<file path="src/rtl/uart_pkg.sv">
// Shared UART definitions: FSM encoding, line levels and default baud parameters.
// Used by both the transmitter and the receiver.
package uart_pkg;

  typedef enum logic [1:0] {
    StIdle,
    StStart,
    StData,
    StStop
  } uart_state_e;

  localparam int unsigned OVERSAMPLE        = 16;
  localparam logic        START_BIT         = 1'b0;
  localparam logic        STOP_BIT          = 1'b1;
  localparam int unsigned DEFAULT_BIT_DEPTH = 11;
  localparam int unsigned DEFAULT_ADDER     = 170;

endpackage

</file>
<file path="src/rtl/uart_baud_tick.sv">
// Phase-accumulator baud generator: the carry-out of a free-running adder is a
// one-clock tick at f_clk * ADDER / 2^BIT_DEPTH (16x the baud rate).
module uart_baud_tick
  import uart_pkg::*;
#(
  parameter int unsigned BIT_DEPTH = DEFAULT_BIT_DEPTH,
  parameter int unsigned ADDER     = DEFAULT_ADDER
) (
  input  logic clk,
  input  logic clear,
  output logic tick
);

  logic [BIT_DEPTH-1:0] acc_q;
  logic [BIT_DEPTH:0]   sum;

  always_comb begin
    sum = {1'b0, acc_q} + (BIT_DEPTH + 1)'(ADDER);
  end

  assign tick = sum[BIT_DEPTH];

  always_ff @(posedge clk) begin
    if (clear) begin
      acc_q <= '0;
    end else begin
      acc_q <= sum[BIT_DEPTH-1:0];
    end
  end

endmodule

</file>
<file path="src/rtl/uart_transmitter.sv">
// UART transmitter: 8N1/8N2, LSB first, valid/ready byte input, registered TX line.
// Each bit spans OVERSAMPLE baud ticks from the shared phase-accumulator generator.
module uart_transmitter
  import uart_pkg::*;
#(
  parameter int unsigned BIT_DEPTH = DEFAULT_BIT_DEPTH,
  parameter int unsigned ADDER     = DEFAULT_ADDER,
  parameter int unsigned STOP_BITS = 1
) (
  input  logic       clk,
  input  logic       nrst,
  input  logic [7:0] tx_data,
  input  logic       tx_valid,
  output logic       tx_ready,
  output logic       tx,
  output logic       busy
);

  if (STOP_BITS != 1 && STOP_BITS != 2) begin : g_bad_stop_bits
    $error("uart_transmitter: STOP_BITS must be 1 or 2");
  end

  localparam logic [3:0] OsLast   = 4'(OVERSAMPLE - 1);
  localparam logic [2:0] StopLast = 3'(STOP_BITS - 1);

  uart_state_e state_q;
  logic [7:0]  shift_q;
  logic [2:0]  bit_idx_q;
  logic [3:0]  os_cnt_q;
  logic        tx_q;
  logic        tick;
  logic        accept;
  logic        bit_end;

  assign tx_ready = (state_q == StIdle) && nrst;
  assign busy     = (state_q != StIdle) && nrst;
  assign tx       = tx_q;
  assign accept   = tx_valid && tx_ready;
  assign bit_end  = tick && (os_cnt_q == OsLast);

  // Acceptance restarts the baud phase so every frame starts on a full bit period.
  uart_baud_tick #(
    .BIT_DEPTH(BIT_DEPTH),
    .ADDER    (ADDER)
  ) u_baud_tick (
    .clk  (clk),
    .clear(accept || !nrst),
    .tick (tick)
  );

  always_ff @(posedge clk) begin
    if (!nrst) begin
      state_q   <= StIdle;
      shift_q   <= '0;
      bit_idx_q <= '0;
      os_cnt_q  <= '0;
      tx_q      <= STOP_BIT;
    end else if (accept) begin
      state_q   <= StStart;
      shift_q   <= tx_data;
      bit_idx_q <= '0;
      os_cnt_q  <= '0;
      tx_q      <= START_BIT;
    end else if (tick) begin
      os_cnt_q <= os_cnt_q + 4'd1;
      if (bit_end) begin
        unique case (state_q)
          StIdle: begin
            state_q <= StIdle;
          end
          StStart: begin
            state_q <= StData;
            tx_q    <= shift_q[0];
          end
          StData: begin
            if (bit_idx_q == 3'd7) begin
              state_q   <= StStop;
              bit_idx_q <= '0;
              tx_q      <= STOP_BIT;
            end else begin
              shift_q   <= shift_q >> 1;
              bit_idx_q <= bit_idx_q + 3'd1;
              tx_q      <= shift_q[1];
            end
          end
          StStop: begin
            if (bit_idx_q == StopLast) begin
              state_q   <= StIdle;
              bit_idx_q <= '0;
            end else begin
              bit_idx_q <= bit_idx_q + 3'd1;
            end
            tx_q <= STOP_BIT;
          end
          default: begin
            state_q <= StIdle;
            tx_q    <= STOP_BIT;
          end
        endcase
      end
    end
  end

endmodule

</file>
<file path="config.mk">
export PLATFORM = ihp-sg13g2
export DESIGN_NAME = uart_transmitter
export DESIGN_NICKNAME = d
export VERILOG_FILES = /design/src/rtl/uart_pkg.sv /design/src/rtl/uart_baud_tick.sv /design/src/rtl/uart_transmitter.sv
export SDC_FILE = /design/constraint.sdc
export NUM_CORES = 1
export LEC_CHECK = 0
export ABC_AREA = 1
export BUFFER_PORTS_ARGS = -buffer_cell sg13g2_buf_4
export CORE_MARGIN = 20
export CORE_UTILIZATION = 30
export DETAILED_ROUTE_END_ITERATION = 16
export GPL_TIMING_DRIVEN = 0
export HOLD_SLACK_MARGIN = 0.15
export PLACE_DENSITY = 0.44
export SETUP_SLACK_MARGIN = 0.1
export SLEW_MARGIN = 10
export SYNTH_ARGS = -nofsm -noshare
export SYNTH_HDL_FRONTEND = slang
export SYNTH_SLANG_ARGS = --single-unit
</file>
<file path="constraint.sdc">
create_clock -name clk -period 1.9 [get_ports clk]
set_input_delay 0.38 -clock clk [delete_from_list [all_inputs] [get_ports clk]]
set_output_delay 0.38 -clock clk [all_outputs]
set_load 0.005 [all_outputs]
</file>
==> flow_metrics.py, run 1 <==
metrics = {
    "status": {
        "outcome": "finished, final reports clean",
    },
    "timing": {
        "rsz0062_at_grt": "false",
        "drv_fanout": 0,
        "fin_crit_ps": 1550,
        "slew_violations": 0,
        "max_freq_mhz": 644,
        "fin_ws_ps": 346,
        "worst_slew_pin_slew_ps": 190,
        "finalCritPeriodShare": 0.818,
        "tns_ps": 0,
        "hold_viol_final": 0,
        "slew_headroom": 0.924,
        "clock_skew_ps": 1.70,
        "finalSetupViolations": 0,
    },
    "synthesis": {
        "synth_seq_cells": 28,
        "synth_area_mm2": 0.00269,
        "yosysSeqAreaShare": 0.509,
        "yosys.area.top_type": "dfrbpq_1",
        "synthTopCellsByArea": "dfrbpq_1, nor2_1, nand2_1, inv_1, a21oi_1",
        "synthCells": 193,
        "synth_top_cell_area_share": 0.509,
        "ys.warnings.count": 1,
        "yosysUniqueCellTypes": 21,
        "syn_area_per_cell_um2": 14.0,
        "ys.flop_type": "dfrbpq_1",
    },
    "clock_network": {
        "numCtsBuffers": 5,
        "clk_pin_slew_ps": 50,
        "cts_num_sinks": 28,
        "htreeDepth": 2,
        "cts_max_path_buffers": 2,
        "cts_tree": "done",
        "cts-root-buf": "buf_4",
        "cts_hold_buffers": 0,
        "worstSkewPairLatency_ps": 200,
    },
    "routing": {
        "via_per_inst": 4.99,
        "drtIter0Drc": 43,
        "drc_errors": 0,
        "drt-total-wl_mm": 4.21,
        "dr_total_vias": 1217,
        "wl_metal2_mm": 2.21,
        "metal3WireLength_mm": 1.96,
        "dr_wl_metal4_um": 41,
        "wire_per_inst_um": 17.3,
        "dr.pass1.iters": 4,
        "ant_nets": 0,
    },
    "critical_path": {
        "r2r_end": "shift_q[0]",
        "crit_path_end_kind": "flip-flop",
        "required_ps": 1980,
        "crit_type": "input pin to flip-flop",
        "r2r_start": "u_baud_tick.acc_q[2]",
        "cp.arrival_ps": 1630,
        "reg2reg_setup_slack_ps": 370,
        "crit_fanout": 8,
        "r2r_cells": 15,
        "critical_path.startpoint_type": "input pin",
    },
    "global_routing": {
        "antenna_found_initial": 0,
        "grt_util_all_layers": 0.0356,
        "grt_max_degree": 9,
        "grt_overflow": 0,
        "grt_pass1_wl_mm": 7.13,
        "first_global_vias": 1258,
    },
    "power": {
        "ir_drop_mv": 4.33,
        "p_total_mw": 1.14,
        "clkPwrFrac": 0.194,
        "power_density_mw_per_mm2": 356,
        "comb_power_share": 0.078,
        "switching_share": 0.160,
        "power.leakage_nw": 342,
        "power_frac_seq": 0.728,
        "internal_power_mw": 0.958,
        "p_sw_mw": 0.183,
    },
    "worst_hold_path": {
        "hold_path.class": "flip-flop to flip-flop",
        "hp-start": "os_cnt_q[3]",
        "min_delay_path_depth": 2,
        "hold_end": "os_cnt_q[3]",
    },
    "final_layout": {
        "num-nets-final": 257,
        "drive_above_1_share": 0.152,
        "area_growth_pct": 19.0,
        "diodes": 0,
        "final_cell_mix": "nor2_1, inv_1, dfrbpq_1, tiehi, nand2_1",
        "final_common_cell": "nor2_1",
    },
    "floorplan": {
        "die_h_um": 135,
        "nWellTaps": 0,
        "initial_utilization": 0.314,
        "die_area_mm2": 0.0182,
        "pin_count": 14,
        "fp-row-count": 24,
        "die_w_um": 135,
        "core_area_mm2": 0.00858,
    },
    "placed_design": {
        "place_ws_ps": -192,
        "io_buffers": 12,
        "gp_congestion": 0.454,
        "dp_hpwl_mm": 3.33,
    },
    "job": {
        "maxCapViolations": 0,
    },
}
[critical path, cell delays in order]
cell and delay (ps):
buf_8 50, buf_2 140, inv_1 120, nor3_2 120, nand2_2 150, inv_1 140, nor2_2 90, buf_1 170
inv_1 70, buf_2 130, nor3_1 60
[metal layers]
layer / track usage / up-vias / part of all wire
Metal1: - / 703 / -
Metal2: 0.0801 / 506 / 0.52
Metal3: 0.0641 / 8 / 0.47
Metal4: 0 / 0 / 0.0097
Metal5: 0 / - / 0
[power groups by stage]
stage          sequential [mW]  combinational [mW]  clock [mW]
2_1_floorplan            0.840              0.0588           0
3_3_place_gp             0.842              0.0862           0
3_5_place_dp             0.842              0.0891           0
4_1_cts                  0.830              0.0897       0.238
5_1_grt                  0.831               0.103       0.261
6_report                 0.831              0.0890       0.221
[cell usage after synthesis (3+ instances only)]
cell and count:
nand3_1 5, o21ai_1 6, inv_1 31, nor2b_1 3, dfrbpq_1 28, nor3_1 9, a21oi_1 16, nor2_1 41
nand2b_1 3, nand2_2 12, nand4_1 3, nand2_1 27
[stage by stage]
step | instance area (um^2) | utilization | cells | hold slack [ps]
6_report | 3210 | 0.374 | 244 | 307
5_1_grt | 3210 | 0.374 | 244 | 315
4_1_cts | 3180 | 0.371 | 242 | 311
3_5_place_dp | 3100 | 0.361 | 237 | 296
3_3_place_gp | 3060 | 0.357 | 232 | 289
2_1_floorplan | 2890 | - | 220 | 273
[state kept, by name, summed over array words and instances (netlist names)]
signal,flops
bit_idx_q,3
os_cnt_q,4
shift_q,8
state_q,2
tx,1
u_baud_tick.acc_q,10
[cells by family after synthesis]
logic type | count (synthesis) | share of synthesized area
xor+xnor | 1 | 0.00539
simple gates | 105 | 0.319
compound gates | 24 | 0.0848
buf+inv | 34 | 0.0795
flops | 28 | 0.509
other cells | 1 | 0.00269
[layout make-up]
class | instances | area [um^2]
sequential | 28 | 1370
inverter | 31 | 169
fill | 587 | 5370
timing repair buffer | 19 | 236
buffer | 3 | 45.4
tie | 28 | 203
multi-input combinational | 130 | 1110
clock buffer | 5 | 72.6
[worst max-delay path by stage]
stage / from / end / cells past startpoint
2_1_floorplan: nrst / shift_q[6] / 8
3_3_place_gp: nrst / os_cnt_q[0] / 8
3_5_place_dp: nrst / u_baud_tick.acc_q[10] / 11
4_1_cts: nrst / os_cnt_q[0] / 11
5_1_grt: nrst / u_baud_tick.acc_q[8] / 11
6_report: nrst / os_cnt_q[0] / 11
[timing repair]
item                                    CTS  global route
setup buffers                             0             2
pin swaps                                 0             1
endpoints found under the setup margin    8            14
resized for setup                         1             2
Note: power is estimated with default switching activity, not from simulation.
==> run 2, diff against run 1 <==
- ABC_AREA: 1 -> 0
- PLACE_DENSITY: 0.44 -> 0.46
- clock period: 1.9 -> 1.35 ns (I/O delays scaled with it)
==> flow_metrics.py, run 2 <==
metrics = {
    "timing": {
        "worst_slew_pin_slew_ps": 168,
        "slew_violations": 0,
        "drv_fanout": 0,
        "clock_skew_ps": 3.30,
        "max_freq_mhz": 843,
        "finalSetupViolations": 0,
        "rsz0062_at_grt": "true",
        "slew_headroom": 0.933,
        "finalCritPeriodShare": 0.879,
        "hold_viol_final": 0,
        "fin_crit_ps": 1190,
    },
    "placed_design": {
        "placed_cell_area_mm2": 0.00300,
        "io_buffers": 13,
        "gp_congestion": 0.465,
        "dp_hpwl_mm": 3.20,
        "post-place-cells": 197,
    },
    "routing": {
        "drt-total-wl_mm": 4.40,
        "drc_errors": 0,
        "wire_per_inst_um": 20.4,
        "drtIter0Drc": 40,
        "ant_nets": 0,
        "via_per_inst": 5.43,
        "dr_total_vias": 1167,
        "dr.pass1.iters": 4,
    },
    "global_routing": {
        "grt_max_degree": 9,
        "first_global_vias": 1180,
        "antenna_found_initial": 0,
        "grt_overflow": 0,
        "grt_pass1_wl_mm": 7.10,
        "grt_util_all_layers": 0.0361,
    },
    "clock_network": {
        "cts-root-buf": "buf_4",
        "cts_tree": "done",
        "cts_num_sinks": 28,
        "htreeDepth": 2,
        "worstSkewPairLatency_ps": 200,
        "numCtsBuffers": 5,
        "cts_hold_buffers": 0,
        "clk_pin_slew_ps": 50,
        "cts_max_path_buffers": 2,
    },
    "critical_path": {
        "r2r_cells": 8,
        "cp-endpoint": "busy",
        "crit_path_end_kind": "primary output",
        "slowest_stage": "dfrbpq_1",
        "required_ps": 1080,
        "crit_path_start": "state_q[1]",
        "crit_type": "flip-flop to primary output",
        "cp.arrival_ps": 920,
        "reg2reg_setup_slack_ps": 170,
        "crit_fanout": 7,
        "critical_path.startpoint_type": "flip-flop",
        "slowest_delay_ps": 260,
        "r2r_end": "shift_q[4]",
        "r2r_start": "u_baud_tick.acc_q[9]",
        "crit_chain": "nor2_2 > buf_1 > buf_2 > nor2_1 > buf_4",
    },
    "floorplan": {
        "die_w_um": 133,
        "nWellTaps": 0,
        "pin_count": 14,
        "die_h_um": 133,
        "die_area_mm2": 0.0176,
        "core_area_mm2": 0.00801,
        "fp-row-count": 23,
        "initial_utilization": 0.321,
    },
    "final_layout": {
        "stdcell_area_mm2": 0.00327,
        "top_register": "u_baud_tick.acc_q",
        "reg.largest.list": "u_baud_tick.acc_q x10, shift_q x8, os_cnt_q x4",
        "largest_register_ffs": 10,
        "area_growth_pct": 27.2,
        "final_cell_mix": "tiehi, nor2_1, dfrbpq_1",
        "final_cell_count_no_fill": 215,
        "diodes": 0,
        "drive_above_1_share": 0.186,
        "num-nets-final": 228,
        "final_common_cell": "tiehi",
    },
    "worst_hold_path": {
        "hold_path.class": "input pin to flip-flop",
    },
    "synthesis": {
        "synth_comb_area_leader": "simple AND/OR/NAND/NOR gates",
        "syn_area_per_cell_um2": 17.0,
        "muxShareOfSynthArea": 0.0423,
        "ys.flop_type": "dfrbpq_1",
        "synth_top_cell_area_share": 0.534,
        "synth-compound-area-share": 0.101,
        "synth_seq_cells": 28,
        "synthTopCellsByArea": "dfrbpq_1, nor2_1, xor2_1, a21oi_1, mux2_1",
        "synth_most_common_cell": "nor2_1",
        "synth-simple-area-share": 0.229,
        "synth_common_cells": "nor2_1, dfrbpq_1, a21oi_1, o21ai_1, xor2_1",
        "yosys.area.top_type": "dfrbpq_1",
        "ys.warnings.count": 1,
        "synth_area_mm2": 0.00257,
        "yosysSeqAreaShare": 0.534,
        "synthCells": 151,
        "yosysUniqueCellTypes": 26,
        "synthXorXnorAreaFrac": 0.0621,
    },
    "power": {
        "ir_drop_mv": 1.99,
        "p_total_mw": 1.67,
        "power.leakage_nw": 310,
        "power_density_mw_per_mm2": 512,
    },
    "job": {
        "maxCapViolations": 0,
    },
    "status": {
        "outcome": "finished, final reports clean",
    },
}
[run 2: worst min path at each step]
stage,start,end,cells after the start
6_report,tx_data[7],shift_q[7],3
3_5_place_dp,shift_q[7],shift_q[7],2
2_1_floorplan,shift_q[7],shift_q[7],2
3_3_place_gp,shift_q[7],shift_q[7],2
5_1_grt,tx_data[7],shift_q[7],3
4_1_cts,tx_data[7],shift_q[7],3
[run 2: layout make-up]
type / instances / area (um^2)
plain buffers: 7 / 78.0
clock buffers: 5 / 72.6
fillers: 504 / 4740
inverters: 2 / 10.9
multi-input cells: 113 / 1140
flip-flops and latches: 28 / 1380
tie cells: 28 / 203
repair buffers: 32 / 383
[run 2: per-layer routing]
layer | vias to the layer above | GRT usage | wire, um
Metal2 | 515 | 0.0899 | 2480
Metal3 | 11 | 0.0583 | 1880
Metal5 | - | 0 | 0
Metal1 | 641 | - | -
Metal4 | 0 | 0 | 37
[run 2: repair_timing]
item                                    in CTS  in global routing
resized for setup                            9                 12
endpoints found under the setup margin      29                 22
pin swaps                                    5                  7
setup buffers                                7                  6
[run 2: cell families after synthesis]
family / Yosys count
DFF: 28
muxes: 6
AOI/OAI and AO/OA: 27
buffers and inverters: 9
and+or+nand+nor: 69
other: 1
xor gates and xnor gates: 11
[run 2: power breakdown]
| part | switching, mW | internal (mW) | total (mW) |
|---|---|---|---|
| clock | 0.172 | 0.137 | 0.309 |
| combinational | 0.0871 | 0.0804 | 0.168 |
| sequential | 0.0222 | 1.18 | 1.20 |
| total | 0.281 | 1.39 | 1.67 |
[run 2: critical path: cells and delay by family, from the launching register on]
family                 cells  cell delay (ps)
buffers and inverters      3              290
flip-flops                 1              260
AND/OR/NAND/NOR            2              160
[run 2: per-stage QoR]
step,TNS [ps],util,setup slack (ps),hold WS (ps)
after detailed placement,-3170,0.374,-309,298
after global routing,0,0.408,62.5,244
after CTS,0,0.395,108,243
final,0,0.408,164,248
after floorplan,0,-,207,276
after global placement,-63.7,0.369,-9.86,291
